[config.mk]
export PLATFORM = asap7
export DESIGN_NAME = signed_minmax_tracker
export DESIGN_NICKNAME = d
export VERILOG_FILES = /design/src/rtl/signed_minmax_tracker.sv
export SDC_FILE = /design/constraint.sdc
export NUM_CORES = 1
export LEC_CHECK = 0
export BUFFER_PORTS_ARGS = -buffer_cell BUFx3_ASAP7_75t_R
export CORE_ASPECT_RATIO = 1.75
export CORE_MARGIN = 1.5
export CORE_UTILIZATION = 40
export CORNER = BC
export CTS_CLUSTER_DIAMETER = 25
export DETAILED_ROUTE_END_ITERATION = 16
export PLACE_DENSITY = 0.67
export RECOVER_POWER = 25
export SLEW_MARGIN = 5
export SYNTH_ARGS = -nofsm -noshare
export SYNTH_HDL_FRONTEND = slang
export SYNTH_SLANG_ARGS = --single-unit
[constraint.sdc]
# times in ps, capacitances in fF
create_clock -name sys_clk -period 207 [get_ports sys_clk]
set_clock_uncertainty 5 [all_clocks]
set_input_delay 10.35 -clock sys_clk [delete_from_list [all_inputs] [get_ports sys_clk]]
set_output_delay 10.35 -clock sys_clk [all_outputs]
set_load 1 [all_outputs]
[src/rtl/signed_minmax_tracker.sv]
// Streaming running max/min tracker with per-frame result handshake.
// Each accepted sample is compared against the frame's running extremes
// in signed or unsigned order. The frame's order is fixed by signed_mode
// on its first sample. A frame closes on in_last or at FRAME_LEN samples.
// Its max/min, their positions and the sample count are then held on the
// output side until the consumer takes them.
module signed_minmax_tracker #(
    parameter  int WIDTH     = 8,
    parameter  int FRAME_LEN = 16,
    localparam int CW        = $clog2(FRAME_LEN + 1)
) (
    input  logic             sys_clk,
    input  logic             sys_rst,
    input  logic             signed_mode,
    input  logic             in_valid,
    output logic             in_ready,
    input  logic [WIDTH-1:0] in_data,
    input  logic             in_last,
    output logic             out_valid,
    input  logic             out_ready,
    output logic [WIDTH-1:0] out_max,
    output logic [WIDTH-1:0] out_min,
    output logic [CW-1:0]    out_max_idx,
    output logic [CW-1:0]    out_min_idx,
    output logic [CW-1:0]    out_cnt
);

    // IDLE: no partial frame; ACC: frame in progress; HOLD: result pending.
    typedef enum logic [1:0] {
        ST_IDLE = 2'd0,
        ST_ACC  = 2'd1,
        ST_HOLD = 2'd2
    } state_e;

    localparam logic [CW-1:0] FRAME_LEN_C = CW'(FRAME_LEN);

    // Maps a sample onto an unsigned key so one magnitude comparator serves
    // both modes: flipping the sign bit turns two's-complement order into
    // plain unsigned order.
    function automatic logic [WIDTH-1:0] cmp_key(input logic [WIDTH-1:0] v,
                                                 input logic             mode);
        return mode ? {~v[WIDTH-1], v[WIDTH-2:0]} : v;
    endfunction

    // State and frame accumulator
    state_e           state_q,      state_d;
    logic             frame_mode_q, frame_mode_d;
    logic [WIDTH-1:0] run_max_q,    run_max_d;
    logic [WIDTH-1:0] run_min_q,    run_min_d;
    logic [CW-1:0]    max_idx_q,    max_idx_d;
    logic [CW-1:0]    min_idx_q,    min_idx_d;
    logic [CW-1:0]    cnt_q,        cnt_d;

    // Result registers
    logic [WIDTH-1:0] res_max_q,    res_max_d;
    logic [WIDTH-1:0] res_min_q,    res_min_d;
    logic [CW-1:0]    res_max_idx_q, res_max_idx_d;
    logic [CW-1:0]    res_min_idx_q, res_min_idx_d;
    logic [CW-1:0]    res_cnt_q,    res_cnt_d;

    // Merged view of the frame including the sample currently offered
    logic             accept;
    logic             first;
    logic             mode_eff;
    logic             is_gt;
    logic             is_lt;
    logic             frame_end;
    logic [WIDTH-1:0] mrg_max;
    logic [WIDTH-1:0] mrg_min;
    logic [CW-1:0]    mrg_max_idx;
    logic [CW-1:0]    mrg_min_idx;
    logic [CW-1:0]    mrg_cnt;

    assign out_valid   = (state_q == ST_HOLD);
    assign in_ready    = !out_valid || out_ready;
    assign accept      = in_valid && in_ready;

    assign out_max     = res_max_q;
    assign out_min     = res_min_q;
    assign out_max_idx = res_max_idx_q;
    assign out_min_idx = res_min_idx_q;
    assign out_cnt     = res_cnt_q;

    // Merge the offered sample into the running extremes. A sample arriving
    // outside ACC starts a fresh frame, including one accepted on the same
    // edge that the previous result is taken.
    always_comb begin
        first    = (state_q != ST_ACC);
        mode_eff = first ? signed_mode : frame_mode_q;
        // Strict compares keep the earliest position on ties.
        is_gt    = cmp_key(in_data, mode_eff) > cmp_key(run_max_q, mode_eff);
        is_lt    = cmp_key(in_data, mode_eff) < cmp_key(run_min_q, mode_eff);

        if (first) begin
            mrg_max     = in_data;
            mrg_min     = in_data;
            mrg_max_idx = '0;
            mrg_min_idx = '0;
            mrg_cnt     = CW'(1);
        end else begin
            mrg_max     = is_gt ? in_data : run_max_q;
            mrg_min     = is_lt ? in_data : run_min_q;
            mrg_max_idx = is_gt ? cnt_q   : max_idx_q;
            mrg_min_idx = is_lt ? cnt_q   : min_idx_q;
            mrg_cnt     = cnt_q + CW'(1);
        end

        frame_end = in_last || (mrg_cnt == FRAME_LEN_C);
    end

    // Next-state and register-load decisions for frame and result registers
    always_comb begin
        // NOTE: every _d takes its hold value first, so no path through this
        // block leaves a signal unassigned and no latch is inferred.
        state_d       = state_q;
        frame_mode_d  = frame_mode_q;
        run_max_d     = run_max_q;
        run_min_d     = run_min_q;
        max_idx_d     = max_idx_q;
        min_idx_d     = min_idx_q;
        cnt_d         = cnt_q;
        res_max_d     = res_max_q;
        res_min_d     = res_min_q;
        res_max_idx_d = res_max_idx_q;
        res_min_idx_d = res_min_idx_q;
        res_cnt_d     = res_cnt_q;

        // Result taken: release HOLD. A sample accepted on this same edge
        // overrides the IDLE choice below.
        if (state_q == ST_HOLD && out_ready) begin
            state_d = ST_IDLE;
        end

        if (accept) begin
            frame_mode_d = mode_eff;
            run_max_d    = mrg_max;
            run_min_d    = mrg_min;
            max_idx_d    = mrg_max_idx;
            min_idx_d    = mrg_min_idx;
            cnt_d        = mrg_cnt;

            if (frame_end) begin
                state_d       = ST_HOLD;
                res_max_d     = mrg_max;
                res_min_d     = mrg_min;
                res_max_idx_d = mrg_max_idx;
                res_min_idx_d = mrg_min_idx;
                res_cnt_d     = mrg_cnt;
            end else begin
                state_d = ST_ACC;
            end
        end
    end

    // Register update with synchronous reset that discards any partial frame
    // or pending result.
    always_ff @(posedge sys_clk) begin
        // NOTE: sequential state uses non-blocking assignments so every flop
        // samples the pre-edge values regardless of statement order.
        if (sys_rst) begin
            state_q       <= ST_IDLE;
            frame_mode_q  <= 1'b0;
            run_max_q     <= '0;
            run_min_q     <= '0;
            max_idx_q     <= '0;
            min_idx_q     <= '0;
            cnt_q         <= '0;
            res_max_q     <= '0;
            res_min_q     <= '0;
            res_max_idx_q <= '0;
            res_min_idx_q <= '0;
            res_cnt_q     <= '0;
        end else begin
            state_q       <= state_d;
            frame_mode_q  <= frame_mode_d;
            run_max_q     <= run_max_d;
            run_min_q     <= run_min_d;
            max_idx_q     <= max_idx_d;
            min_idx_q     <= min_idx_d;
            cnt_q         <= cnt_d;
            res_max_q     <= res_max_d;
            res_min_q     <= res_min_d;
            res_max_idx_q <= res_max_idx_d;
            res_min_idx_q <= res_min_idx_d;
            res_cnt_q     <= res_cnt_d;
        end
    end

endmodule

### Yosys cells after proc, flatten, opt, wreduce, memory -nomap -nowiden

Cells that the tools add are included.

* add/sub/neg operators: 1
* magnitude comparators: 2
* eq/ne operators: 3
* muxes and demuxes: 16
* bitwise gates (word level): 3
* reduce and logical (&&, ||, !) cells: 7

Operator list (number)
* $mux W8: 7
* $mux W5: 5
* $gt A8 B8 Y1: 1
* $lt A8 B8 Y1: 1
* $mux W2: 3
* $add A5 B1 Y5 const B: 1
* $eq A5 B5 Y1 const B: 1
* $not A1 Y1: 3
* $eq A2 B2 Y1 const B: 1
* $logic_and A1 B1 Y1: 2
* $logic_or A1 B1 Y1: 2
* $ne A2 B1 Y1 const B: 1
* $reduce_and A2 Y1: 1
* $reduce_bool A2 Y1: 1
* $logic_not A1 Y1: 1
* $mux W1: 1

* bits in registers: 65
* input bits: 14
* logic and storage cells: 44

### Logic depth before layout (Yosys ltp)

Gate-level depths: netlist of the first run.

* word-level depth: 6
* depth in mapped cells: 10
* mapped depth without buffers: 7

### Worst setup path after synthesis of the first run

OpenSTA, ideal clock, no wires.

* kind: reg2reg
* from: register state_q[0]
* to: register res_min_q[6], in the netlist out_min[6]
* arrival: 213.4 ps
* data required time: 186.6 ps
* slack: -26.8 ps
* cell stages (with the launch flop): 10
* buffers on the path: 3
* clock period less this slack: 233.8 ps
* cells stage by stage: DFFHQNx1 -> INVx2 -> OR3x1 -> BUFx2 -> AND2x2 -> BUFx6f -> AND3x2 -> BUFx3 -> AND2x2 -> AO221x1

* elaborated cells between the ends (all ways): 15
* classes of those cells: order compare: 1; eq/ne: 3; mux: 6; reduce/logical: 5

RTL lines
* start: declaration: line 46 `state_e state_q, state_d;`
* start signal: assignment: line 174 `state_q <= state_d;`
* $eq A2 B2 Y1: line 74 `assign out_valid = (state_q == ST_HOLD);`
* $logic_not A1 Y1: line 75 `assign in_ready = !out_valid || out_ready;`
* $logic_or A1 B1 Y1: line 75
* named net in_ready: line 16 `output logic in_ready,`
* $logic_and A1 B1 Y1: line 76 `assign accept = in_valid && in_ready;`
* $reduce_and A2 Y1 (no source line)
* end signal: assignment: line 182 `res_min_q <= res_min_d;`
* end: declaration: line 56 `logic [WIDTH-1:0] res_min_q, res_min_d;`

The timed path passes the listed nets, and every way through them passes these cells.
A chain may end at the register's enable or synchronous reset.

### Final worst setup path of the first run

* from: register run_max_q[2]
* to: register run_max_q[3]

* longest elaborated chain between the ends: 4

RTL lines
* start: declaration: line 48 `logic [WIDTH-1:0] run_max_q, run_max_d;`
* start signal: assignment: line 176 `run_max_q <= run_max_d;`
* $mux W8: line 42 `return mode ? {~v[WIDTH-1], v[WIDTH-2:0]} : v;`
* $gt A8 B8 Y1: line 91 `is_gt = cmp_key(in_data, mode_eff) > cmp_key(run_max_q, mode_eff);`
* $mux W8: line 101 `mrg_max = is_gt ? in_data : run_max_q;`
* $mux W8: line 94 `if (first) begin`

Every way passes these cells.

==> results_tabular.tex, run 1 <==
\begin{tabular}{lr}
\hline
Metric & Value \\
\hline
\multicolumn{2}{l}{\textbf{Worst setup path}} \\
Start-to-end type of the worst setup path & register to register \\
Origin of the critical flop-to-flop path & run\_max\_q[2]\$\_SDFFE\_PP0P\_ \\
Worst path depth & 8 \\
Type of destination of the critical path & register \\
R2R depth & 8 \\
Data required time at the worst endpoint & 246 ps \\
Largest driver fanout on the critical path & 12 \\
Crit path max-delay cell type & DFFHQNx1\_ASAP7\_75t\_R \\
Peak per-stage delay on the critical path & 49 ps \\
Worst flop-to-flop path endpoint & run\_max\_q[3]\$\_SDFFE\_PP0P\_ \\
Gate family responsible for the most delay along the worst path & simple AND/OR/NAND/NOR gates \\
WP data arrival & 267 ps \\
Worst-path cell chain & XOR2x2 -> AND4x1 -> NAND2x1 -> OR2x2 -> OA211x2 -> BUFx6f -> AND2x2 -> OA21x2 \\
Buf+Inv Stages, Crit Path & 1 \\
Kind of launch point of the worst setup path & register \\
Minimum setup slack among reg-to-reg paths & -21 ps \\
\multicolumn{2}{l}{\textbf{Route}} \\
Detailed Route WL & 1170 um \\
Via total after detailed routing & 3934 \\
Detailed-routing wirelength on M2 & 370 um \\
TritonRoute pass-1 iters & 3 \\
Count of nets left with antenna violations after detail routing & 0 \\
Detailed Route Iter0 Violations & 94 \\
Routed wirelength normalized by instance count & 1.84 um \\
M4 wirelength from detailed routing & 63 um \\
Routed M3 length & 695 um \\
Routed via count divided by cell count & 6.17 \\
Remaining DRCs & 0 \\
Highest metal layer with signal wires & M5 \\
\multicolumn{2}{l}{\textbf{Place}} \\
Global placement routability congestion & 0.516 \\
Buffers added on ports & 46 \\
HPWL after detailed placement & 864 um \\
Worst slack at placement & -29.6 ps \\
DP Cell Count & 584 \\
\multicolumn{2}{l}{\textbf{Layout}} \\
Number of fillers in the final layout & 666 \\
Most common cell after layout, fill and taps aside & BUFx3\_ASAP7\_75t\_R \\
Register cell area after layout & 19.0 um2 \\
Most frequent cells in the layout & BUFx3\_ASAP7\_75t\_R (87), DFFHQNx1\_ASAP7\_75t\_R (62), INVx1\_ASAP7\_75t\_R (61) \\
Area added between synthesis and finish & 31.7\% \\
Ant. Diodes & 0 \\
Final standard cell count with taps included and fillers excluded & 638 \\
Ratio of cells with drive above 1 in the final layout & 0.494 \\
Net count reported at finish & 537 \\
Multi-input gate area in the final layout & 28.7 um2 \\
\multicolumn{2}{l}{\textbf{Timing}} \\
Unrepaired setup endpoints after global routing & true \\
Slew Limit Fails & 0 \\
Fmax achieved & 4390 MHz \\
Final count of negative-setup-slack endpoints & 51 \\
Count of final hold-check violations & 0 \\
Relative slew slack & 0.850 \\
Final critical-path share of the clock period & 1.10 \\
Final critical delay including setup and external delays & 228 ps \\
Total Negative Setup Slacks & -603 ps \\
Final Worst Setup Slack & -20.7 ps \\
Slew at the pin closest to its max-slew limit & 47.9 ps \\
\multicolumn{2}{l}{\textbf{Yosys}} \\
Combinational family with the most area after synthesis & simple AND/OR/NAND/NOR gates \\
Simple-gate share of the synthesized area & 0.259 \\
Cell types occupying the most area after synthesis & DFFHQNx1\_ASAP7\_75t\_R (37\%), INVx1\_ASAP7\_75t\_R (5.2\%), AO221x1\_ASAP7\_75t\_R (4.8\%) \\
Syn nets & 422 \\
Fraction of the mapped netlist area in compound gates & 0.227 \\
Post-synth cell types & 38 \\
Flip-flop and latch count after synthesis & 65 \\
Warnings from Yosys & 1 \\
Adder-cell area share of the yosys netlist & 0.00254 \\
Xor and xnor fraction of the mapped netlist area & 0.0375 \\
Post-Synthesis Mean Instance Area & 0.127 um2 \\
Gate count of the mapped netlist & 408 \\
Post-synth top area share & 0.367 \\
Total standard cell area after synthesis & 51.6 um2 \\
Cell accounting for the most synthesized area & DFFHQNx1\_ASAP7\_75t\_R \\
Sequential share of the synthesized area & 0.367 \\
\multicolumn{2}{l}{\textbf{Hold path}} \\
Min-delay src & in\_data[7] \\
Path class of the lowest-slack min-delay path & primary input to register \\
Worst hold endpoint & run\_min\_q[7]\$\_SDFFE\_PP0P\_ \\
Worst Hold Depth & 5 \\
\multicolumn{2}{l}{\textbf{Status}} \\
Result of the run & complete, but fails checks \\
Violations in the final reports & negative setup slack \\
\multicolumn{2}{l}{\textbf{Floorplanning}} \\
Starting utilization of the core area & 0.408 \\
Die boundary height & 18.0 um \\
Core box area & 127 um2 \\
Die area & 209 um2 \\
Die Wd & 11.6 um \\
Number of rows created at floorplan & 55 \\
Number of top-level design ports & 47 \\
\multicolumn{2}{l}{\textbf{Power and ir drop}} \\
Overall power consumption & 1.32 mW \\
Total power density per cell area & 19500 mW/mm2 \\
Static Leak & 45.5 nW \\
VDD IR-drop max & 5.69 mV \\
\multicolumn{2}{l}{\textbf{Clock tree}} \\
Clock tree from TritonCTS & built \\
Number of CTS-inserted buffers & 9 \\
Clock root buffer master & BUFx4\_ASAP7\_75t\_R \\
Clock sink total & 65 \\
Clock slew at the register clock pins of the worst setup and hold paths & 17 ps \\
Depth of the CTS H-tree & 3 \\
Clock latency on the worst-skew pair & 47 ps \\
Maximum clock insertion buffer count & 2 \\
\multicolumn{2}{l}{\textbf{Run}} \\
Maxcap violations & 0 \\
\multicolumn{2}{l}{\textbf{Global route}} \\
Aggregate global routing overflow & 0 \\
Global Route Usage Sum & 0.0693 \\
Global-route wire length before repair & 1850 um \\
Number of global-route vias before repair & 3821 \\
Largest net degree at the start of global routing & 20 \\
\hline
\end{tabular}
==> where the power goes <==
| part | internal, mW | switching (mW) | leakage, nW |
|---|---|---|---|
| Sequential | 0.505 | 0.0184 | 10.7 |
| Clock | 0.286 | 0.183 | 2.04 |
| Combinational | 0.175 | 0.157 | 32.8 |
| Total | 0.966 | 0.358 | 45.5 |
==> kinds of logic (layout without fill, tap and decap cells) <==
group / Yosys count / after routing
simple gates: 144 / 146
buf+inv: 94 / 211
compound gates: 92 / 93
flops: 65 / 65
xor+xnor: 12 / 12
fa+ha+maj: 1 / 1
==> cell type report <==
| type | instances | share of cell area |
|---|---|---|
| clock inverter | 1 | 0.00150 |
| tap | 110 | 0.0472 |
| timing repair buffer | 131 | 0.175 |
| clock buffer | 15 | 0.0330 |
| inverter | 64 | 0.0420 |
| sequential | 65 | 0.279 |
| multi-input combinational | 252 | 0.422 |
==> timing repair <==
item | 4_1_cts | 5_1_grt
resized for setup | 13 | 13
setup buffers | 4 | 9
pin swaps | 28 | 17
cloned | 4 | 1
endpoints found under the hold margin | 41 | 0
setup endpoints to repair | 51 | 58
hold buffers | 20 | 0
==> per-stage QoR <==
step	util	hold WS (ps)	instance area (um2)
finish	0.537	1.91	68.0
global route	0.537	0.466	68.0
CTS	0.526	1.05	66.7
detailed placement	0.488	27.4	61.8
global placement	0.488	26.8	61.8
floorplan	-	15.7	53.1
==> worst min-delay path, delay by kind of cell <==
family                 cells  cell delay [ps]
AO/OA/AOI/OAI              1                7
buffers and inverters      3               33
AND/OR/NAND/NOR            1               15
==> routing by layer <==
layer / vias up / global-route usage
M1: 1599 / -
M2: 2123 / 0.120
M3: 168 / 0.172
M4: 44 / 0.0159
M5: 0 / 0.0233
M6: 0 / 0
M7: - / 0
==> state kept, by name, summed over array words and instances, names as in the netlist <==
signal        cells
out_max           8
out_min           8
run_max_q         8
run_min_q         8
cnt_q             5
max_idx_q         5
min_idx_q         5
out_cnt           5
out_max_idx       5
out_min_idx       5
state_q           2
frame_mode_q      1
==> synthesized netlist by cell type, drive strengths merged <==
cell type  number
INV            64
AO21            6
BUF            30
DFFHQN         65
AO22            2
NAND2          28
OA22            2
MAJ             1
OR4             2
OA31            1
AND5            1
XNOR2           2
AO221          17
XOR2           10
AOI211          3
AOI22           5
AND4            4
AND2           26
AO222           1
AOI21          11
OR3            17
AO32           10
OR2            26
NOR3            8
NOR2           18
OAI22          11
OA211           5
OA21           17
AND3           14
OAI21           1
==> worst max path at each step <==
stage	to	from	slack, ps
3_3_place_gp	min_idx_q[2]$_SDFFE_PP0P_	run_min_q[4]$_SDFFE_PP0P_	-24
4_1_cts	max_idx_q[4]$_SDFFE_PP0P_	run_max_q[2]$_SDFFE_PP0P_	-17
2_1_floorplan	run_min_q[5]$_SDFFE_PP0P_	state_q[1]$_SDFFE_PP0P_	-19
5_1_grt	run_max_q[5]$_SDFFE_PP0P_	run_max_q[2]$_SDFFE_PP0P_	-25
3_5_place_dp	min_idx_q[1]$_SDFFE_PP0P_	run_min_q[4]$_SDFFE_PP0P_	-30
6_report	run_max_q[3]$_SDFFE_PP0P_	run_max_q[2]$_SDFFE_PP0P_	-21
Note: power is estimated with default switching activity, not from simulation.
==> run 2, diff against run 1 <==
--- a/config.mk
+++ b/config.mk
@@ -8,11 +8,11 @@
 export BUFFER_PORTS_ARGS = -buffer_cell BUFx3_ASAP7_75t_R
 export CORE_ASPECT_RATIO = 1.75
 export CORE_MARGIN = 1.5
-export CORE_UTILIZATION = 40
+export CORE_UTILIZATION = 53
 export CORNER = BC
 export CTS_CLUSTER_DIAMETER = 25
 export DETAILED_ROUTE_END_ITERATION = 16
-export PLACE_DENSITY = 0.67
+export PLACE_DENSITY = 0.83
 export RECOVER_POWER = 25
 export SLEW_MARGIN = 5
 export SYNTH_ARGS = -nofsm -noshare
==> run 2 against run 1 <==
Effect of this change:
- worst setup slack worse by 0.42 ps
- critical endpoint is now run_max_q[1]$_SDFFE_PP0P_
- non-clock buffer count down 9
- the run still ends with negative setup slack unresolved
- sequential power about the same
- clock-buffer cell count up 1
- wire length up 1.0%
- die area down 20%
- sequential share of layout area up 0.29 points
- first-iteration DRC count up 23%
- final area down 1.0%
- power up 5.4%
==> results_tabular.tex, run 2 (synthesized netlist as in run 1, its figures left out) <==
\begin{tabular}{lr}
\hline
Metric & Value \\
\hline
\multicolumn{2}{l}{\textbf{Layout}} \\
Most frequent cells in the layout & BUFx3\_ASAP7\_75t\_R (84), DFFHQNx1\_ASAP7\_75t\_R (62), INVx1\_ASAP7\_75t\_R (61) \\
Register cell area after layout & 19.0 um2 \\
Ant. Diodes & 0 \\
Final standard cell count with taps included and fillers excluded & 611 \\
Net count reported at finish & 526 \\
Most common cell after layout, fill and taps aside & BUFx3\_ASAP7\_75t\_R \\
Number of fillers in the final layout & 449 \\
Ratio of cells with drive above 1 in the final layout & 0.493 \\
Area added between synthesis and finish & 30.3\% \\
Finished layout cell area & 67.3 um2 \\
Multi-input gate area in the final layout & 28.9 um2 \\
\multicolumn{2}{l}{\textbf{Floorplanning}} \\
Die Wd & 10.5 um \\
Number of rows created at floorplan & 47 \\
Die area & 168 um2 \\
Starting utilization of the core area & 0.550 \\
Number of top-level design ports & 47 \\
Die boundary height & 16.1 um \\
Core box area & 93.9 um2 \\
\multicolumn{2}{l}{\textbf{Worst setup path}} \\
R2R depth & 8 \\
Start-to-end type of the worst setup path & register to register \\
Type of destination of the critical path & register \\
Kind of launch point of the worst setup path & register \\
WP data arrival & 268 ps \\
Data required time at the worst endpoint & 247 ps \\
Largest driver fanout on the critical path & 16 \\
\multicolumn{2}{l}{\textbf{Clock tree}} \\
Number of CTS-inserted buffers & 9 \\
Clock sink total & 65 \\
Maximum clock insertion buffer count & 2 \\
Clock root buffer master & BUFx4\_ASAP7\_75t\_R \\
Clock latency on the worst-skew pair & 47 ps \\
Clock tree from TritonCTS & built \\
Depth of the CTS H-tree & 3 \\
Clock slew at the register clock pins of the worst setup and hold paths & 17 ps \\
\multicolumn{2}{l}{\textbf{Global route}} \\
Aggregate global routing overflow & 0 \\
Number of global-route vias before repair & 3846 \\
Largest net degree at the start of global routing & 22 \\
Global-route wire length before repair & 1800 um \\
Global Route Usage Sum & 0.0828 \\
\multicolumn{2}{l}{\textbf{Timing}} \\
Relative slew slack & 0.832 \\
Fmax achieved & 4380 MHz \\
Final critical-path share of the clock period & 1.10 \\
Slew at the pin closest to its max-slew limit & 53.8 ps \\
Final critical delay including setup and external delays & 228 ps \\
Slew Limit Fails & 0 \\
Count of final hold-check violations & 0 \\
Final Worst Setup Slack & -21.1 ps \\
Final count of negative-setup-slack endpoints & 50 \\
Unrepaired setup endpoints after global routing & true \\
\multicolumn{2}{l}{\textbf{Place}} \\
HPWL after detailed placement & 846 um \\
Global placement routability congestion & 0.527 \\
DP Cell Count & 567 \\
Area post-placement & 61.2 um2 \\
Buffers added on ports & 46 \\
\multicolumn{2}{l}{\textbf{Route}} \\
Count of nets left with antenna violations after detail routing & 0 \\
Routed via count divided by cell count & 6.66 \\
Remaining DRCs & 0 \\
Routed wirelength normalized by instance count & 1.94 um \\
Detailed Route WL & 1180 um \\
TritonRoute pass-1 iters & 4 \\
Via total after detailed routing & 4068 \\
Detailed Route Iter0 Violations & 116 \\
\multicolumn{2}{l}{\textbf{Power and ir drop}} \\
Portion of total power attributed to sequential cells & 0.375 \\
Clock share of power & 0.386 \\
P\_int & 1.03 mW \\
Static Leak & 45.4 nW \\
VDD IR-drop max & 6.75 mV \\
Switching component of the power & 361 uW \\
Net Sw Frac & 0.258 \\
Total power density per cell area & 20700 mW/mm2 \\
Gate power share & 0.239 \\
\multicolumn{2}{l}{\textbf{Hold path}} \\
Path class of the lowest-slack min-delay path & primary input to register \\
Worst Hold Depth & 5 \\
\multicolumn{2}{l}{\textbf{Status}} \\
Violations in the final reports & negative setup slack \\
Result of the run & complete, but fails checks \\
\multicolumn{2}{l}{\textbf{Run}} \\
Maxcap violations & 0 \\
\hline
\end{tabular}
## run 2: cell types whose count changed in the layout (fill, tap and decap cells not counted), sizes merged
cell   previous run  this run
INV              65        64
AND3             15        14
NAND2            29        28
BUF             146       138
## run 2: layout make-up
| cell class | instances | area share |
|---|---|---|
| timing repair buffer | 122 | 0.165 |
| tap | 94 | 0.0407 |
| sequential | 65 | 0.282 |
| clock buffer | 16 | 0.0412 |
| multi-input combinational | 250 | 0.429 |
| inverter | 64 | 0.0425 |
## run 2: power groups by stage
stage          combinational (mW)  sequential, mW  clock, mW
4_1_cts                     0.315           0.523      0.539
3_3_place_gp                0.284           0.539          0
3_5_place_dp                0.288           0.539          0
5_1_grt                     0.344           0.524      0.554
2_1_floorplan               0.226           0.539          0
6_report                    0.333           0.523      0.539
## run 2: timing repair
action	CTS	global route
setup buffers	4	6
pin swaps	21	23
gates cloned	2	1
hold buffers	15	0
gates resized for setup	18	10
endpoints found under the setup margin	50	52
hold endpoints to repair	28	0
## run 2: worst paths after layout
check	from	endpoint	slack (ps)
worst max-delay path	run_max_q[2]$_SDFFE_PP0P_	run_max_q[1]$_SDFFE_PP0P_	-21
worst min-delay path	in_last	out_cnt[4]$_SDFFE_PP0P_	2
worst max register to register	run_max_q[2]$_SDFFE_PP0P_	run_max_q[1]$_SDFFE_PP0P_	-21
worst min register to register	max_idx_q[3]$_SDFFE_PP0P_	max_idx_q[3]$_SDFFE_PP0P_	30
## run 2: critical path, cell delays in order (launching register included)
cell,delay [ps]
DFFHQNx1_ASAP7_75t_R,49
XOR2x2_ASAP7_75t_R,31
AND4x1_ASAP7_75t_R,23
NAND2x1_ASAP7_75t_R,10
OR2x2_ASAP7_75t_R,18
OA211x2_ASAP7_75t_R,30
BUFx12f_ASAP7_75t_R,17
AND2x4_ASAP7_75t_R,18
OA21x2_ASAP7_75t_R,16
## run 2: routing by layer
layer	GRT usage	part of all wire	vias to the layer above	wire length (um)
M1	-	-	1574	-
M2	0.141	0.30	2217	351
M3	0.203	0.59	230	694
M4	0.0162	0.072	47	85
M5	0.0339	0.045	0	53
M6	0	0	0	0
M7	0	0	-	0
## run 2: through the flow
| step | setup slack, ps | total power, mW | hold WS (ps) | utilization | setup TNS [ps] |
|---|---|---|---|---|---|
| 2_1_floorplan | -19.1 | 0.765 | 15.7 | - | -536 |
| 3_3_place_gp | -22.7 | 0.823 | 27.5 | 0.651 | -743 |
| 3_5_place_dp | -27.2 | 0.827 | 27.9 | 0.651 | -856 |
| 4_1_cts | -15.8 | 1.38 | 0.0160 | 0.707 | -510 |
| 5_1_grt | -23.6 | 1.42 | 0.882 | 0.717 | -897 |
| 6_report | -21.1 | 1.40 | 1.76 | 0.717 | -706 |
==> run 3, diff against run 2 <==
--- a/config.mk
+++ b/config.mk
@@ -18,3 +18,4 @@
 export SYNTH_ARGS = -nofsm -noshare
 export SYNTH_HDL_FRONTEND = slang
 export SYNTH_SLANG_ARGS = --single-unit
+export TNS_END_PERCENT = 30
==> run 3 against run 2 <==
Effect of this change:
- the flow still finishes with violations (negative setup slack)
- sequential cell count is the same
- critical path type unchanged
- worst setup slack gained 4.3 ps
- clock-buffer cell count shrank 2
- hold slack lost 1.0 ps
- power shrank 16%
- die area is the same
- largest cell class unchanged
- combinational power shrank 5%
- via count shrank 4.9%
==> results_tabular.tex, run 3 (synthesized netlist as in run 1, its figures left out) <==
\begin{tabular}{lr}
\hline
Metric & Value \\
\hline
\multicolumn{2}{l}{\textbf{Clock tree}} \\
Number of CTS-inserted buffers & 9 \\
Clock slew at the register clock pins of the worst setup and hold paths & 16 ps \\
Clock tree from TritonCTS & built \\
Maximum clock insertion buffer count & 2 \\
Clock root buffer master & BUFx4\_ASAP7\_75t\_R \\
Clock latency on the worst-skew pair & 47 ps \\
Clock sink total & 65 \\
Depth of the CTS H-tree & 3 \\
\multicolumn{2}{l}{\textbf{Route}} \\
TritonRoute pass-1 iters & 4 \\
Detailed-routing wirelength on M2 & 357 um \\
Detailed Route Iter0 Violations & 79 \\
Via total after detailed routing & 3867 \\
M4 wirelength from detailed routing & 62 um \\
Routed via count divided by cell count & 6.32 \\
Detailed Route WL & 1100 um \\
Count of nets left with antenna violations after detail routing & 0 \\
Remaining DRCs & 0 \\
Routed M3 length & 628 um \\
Highest metal layer with signal wires & M5 \\
Routed wirelength normalized by instance count & 1.80 um \\
\multicolumn{2}{l}{\textbf{Worst setup path}} \\
Origin of the critical flop-to-flop path & run\_max\_q[1]\$\_SDFFE\_PP0P\_ \\
Type of destination of the critical path & register \\
Worst-path cell chain & XOR2x2 -> AND4x1 -> NAND2x1 -> OR2x2 -> OA211x2 -> BUFx6f -> BUFx6f -> NOR2x2 -> OA21x2 \\
Buf+Inv Stages, Crit Path & 2 \\
Most common cell type on the critical path & BUFx6f\_ASAP7\_75t\_R \\
Worst flop-to-flop path endpoint & run\_max\_q[3]\$\_SDFFE\_PP0P\_ \\
Largest driver fanout on the critical path & 6 \\
Kind of launch point of the worst setup path & register \\
R2R depth & 9 \\
Peak per-stage delay on the critical path & 48 ps \\
WP data arrival & 258 ps \\
Crit path max-delay cell type & DFFHQNx1\_ASAP7\_75t\_R \\
Data required time at the worst endpoint & 241 ps \\
Start-to-end type of the worst setup path & register to register \\
Minimum setup slack among reg-to-reg paths & -17 ps \\
Gate family responsible for the most delay along the worst path & simple AND/OR/NAND/NOR gates \\
\multicolumn{2}{l}{\textbf{Layout}} \\
Ratio of cells with drive above 1 in the final layout & 0.477 \\
Final standard cell count with taps included and fillers excluded & 612 \\
Most frequent cells in the layout & BUFx3\_ASAP7\_75t\_R (89), DFFHQNx1\_ASAP7\_75t\_R (63), INVx1\_ASAP7\_75t\_R (61) \\
Area added between synthesis and finish & 26.3\% \\
Finished layout cell area & 65.2 um2 \\
Ant. Diodes & 0 \\
Net count reported at finish & 527 \\
Most common cell after layout, fill and taps aside & BUFx3\_ASAP7\_75t\_R \\
\multicolumn{2}{l}{\textbf{Timing}} \\
Final critical-path share of the clock period & 1.08 \\
Slew Limit Fails & 0 \\
Fmax achieved & 4470 MHz \\
Count of final hold-check violations & 0 \\
Relative slew slack & 0.834 \\
Unrepaired setup endpoints after global routing & true \\
Final count of negative-setup-slack endpoints & 52 \\
Total Negative Setup Slacks & -522 ps \\
Final critical delay including setup and external delays & 224 ps \\
Slew at the pin closest to its max-slew limit & 53.1 ps \\
Final Worst Setup Slack & -16.8 ps \\
\multicolumn{2}{l}{\textbf{Global route}} \\
Aggregate global routing overflow & 0 \\
Largest net degree at the start of global routing & 36 \\
Global Route Usage Sum & 0.0813 \\
Number of global-route vias before repair & 3834 \\
Global-route wire length before repair & 1770 um \\
\multicolumn{2}{l}{\textbf{Floorplanning}} \\
Core box area & 93.9 um2 \\
Die Wd & 10.5 um \\
Number of top-level design ports & 47 \\
Die area & 168 um2 \\
Number of rows created at floorplan & 47 \\
Die boundary height & 16.1 um \\
Starting utilization of the core area & 0.550 \\
\multicolumn{2}{l}{\textbf{Place}} \\
Area post-placement & 60.7 um2 \\
Buffers added on ports & 46 \\
HPWL after detailed placement & 855 um \\
Global placement routability congestion & 0.524 \\
DP Cell Count & 568 \\
\multicolumn{2}{l}{\textbf{Power and ir drop}} \\
Static Leak & 43.3 nW \\
VDD IR-drop max & 4.61 mV \\
Total power density per cell area & 18000 mW/mm2 \\
\multicolumn{2}{l}{\textbf{Run}} \\
Maxcap violations & 0 \\
\multicolumn{2}{l}{\textbf{Hold path}} \\
Worst Hold Depth & 5 \\
Worst hold endpoint & run\_min\_q[2]\$\_SDFFE\_PP0P\_ \\
Min-delay src & in\_data[2] \\
Path class of the lowest-slack min-delay path & primary input to register \\
\multicolumn{2}{l}{\textbf{Status}} \\
Violations in the final reports & negative setup slack \\
Result of the run & complete, but fails checks \\
\hline
\end{tabular}
## run 3: changes by cell type in the layout (fill, tap and decap cells not counted), moves of 3 or more
cell	previous run	this run
NAND2x2_ASAP7_75t_R	11	6
AND2x2_ASAP7_75t_R	20	24
AND2x4_ASAP7_75t_R	6	2
BUFx3_ASAP7_75t_R	84	89
NAND2x1_ASAP7_75t_R	17	22
BUFx24_ASAP7_75t_R	3	0
## run 3: through the flow
step	util	hold slack (ps)	power [mW]	setup slack (ps)
after detailed placement	0.647	27.3	0.822	-38.1
after global placement	0.647	27.3	0.818	-31.6
after floorplan	-	15.7	0.756	-19.2
after CTS	0.690	0.273	1.17	-13.6
after global routing	0.695	1.32	1.20	-20.5
final	0.695	0.733	1.17	-16.8
## run 3: report_power, final
group | leakage (nW) | internal [mW] | total [mW] | switching (mW)
Combinational | 31.4 | 0.165 | 0.317 | 0.152
Sequential | 10.7 | 0.505 | 0.523 | 0.0180
Clock | 1.19 | 0.165 | 0.333 | 0.168
## run 3: final cells by class
cell class / count / area (um2)
fillers: 472 / 28.7
multi-input cells: 250 / 28.1
flip-flops and latches: 65 / 19.0
repair buffers: 123 / 11.0
inverters: 64 / 2.86
well taps: 94 / 2.74
clock buffers: 14 / 1.44
clock inverters: 2 / 0.146
## run 3: worst max-delay path by stage
stage / start / end / slack (ps) / cells after the start
after global placement: run_min_q[4]$_SDFFE_PP0P_ / min_idx_q[2]$_SDFFE_PP0P_ / -32 / 7
after floorplan: state_q[1]$_SDFFE_PP0P_ / run_min_q[5]$_SDFFE_PP0P_ / -19 / 8
final: run_max_q[1]$_SDFFE_PP0P_ / run_max_q[3]$_SDFFE_PP0P_ / -17 / 9
after detailed placement: run_min_q[4]$_SDFFE_PP0P_ / min_idx_q[0]$_SDFFE_PP0P_ / -38 / 7
after CTS: run_max_q[1]$_SDFFE_PP0P_ / run_max_q[3]$_SDFFE_PP0P_ / -14 / 9
after global routing: run_min_q[4]$_SDFFE_PP0P_ / run_min_q[7]$_SDFFE_PP0P_ / -20 / 7
## run 3: repair_timing
item | 4_1_cts | 5_1_grt
pin swaps | 32 | 15
setup endpoints to repair | 52 | 53
hold buffers | 14 | 0
cloned | 2 | 1
resized for setup | 8 | 10
setup buffers | 10 | 1
endpoints found under the hold margin | 22 | 0
## run 3: metal layers
| metal | global-route usage | vias up |
|---|---|---|
| M7 | 0 | - |
| M6 | 0 | 0 |
| M5 | 0.0379 | 0 |
| M4 | 0.0129 | 46 |
| M3 | 0.192 | 199 |
| M2 | 0.146 | 2046 |
| M1 | - | 1576 |
## run 3: tightest hold or removal path: stages
cell and delay [ps]:
BUFx3_ASAP7_75t_R 11, BUFx3_ASAP7_75t_R 13, INVx1_ASAP7_75t_R 7, OR2x2_ASAP7_75t_R 14, AOI21x1_ASAP7_75t_R 7
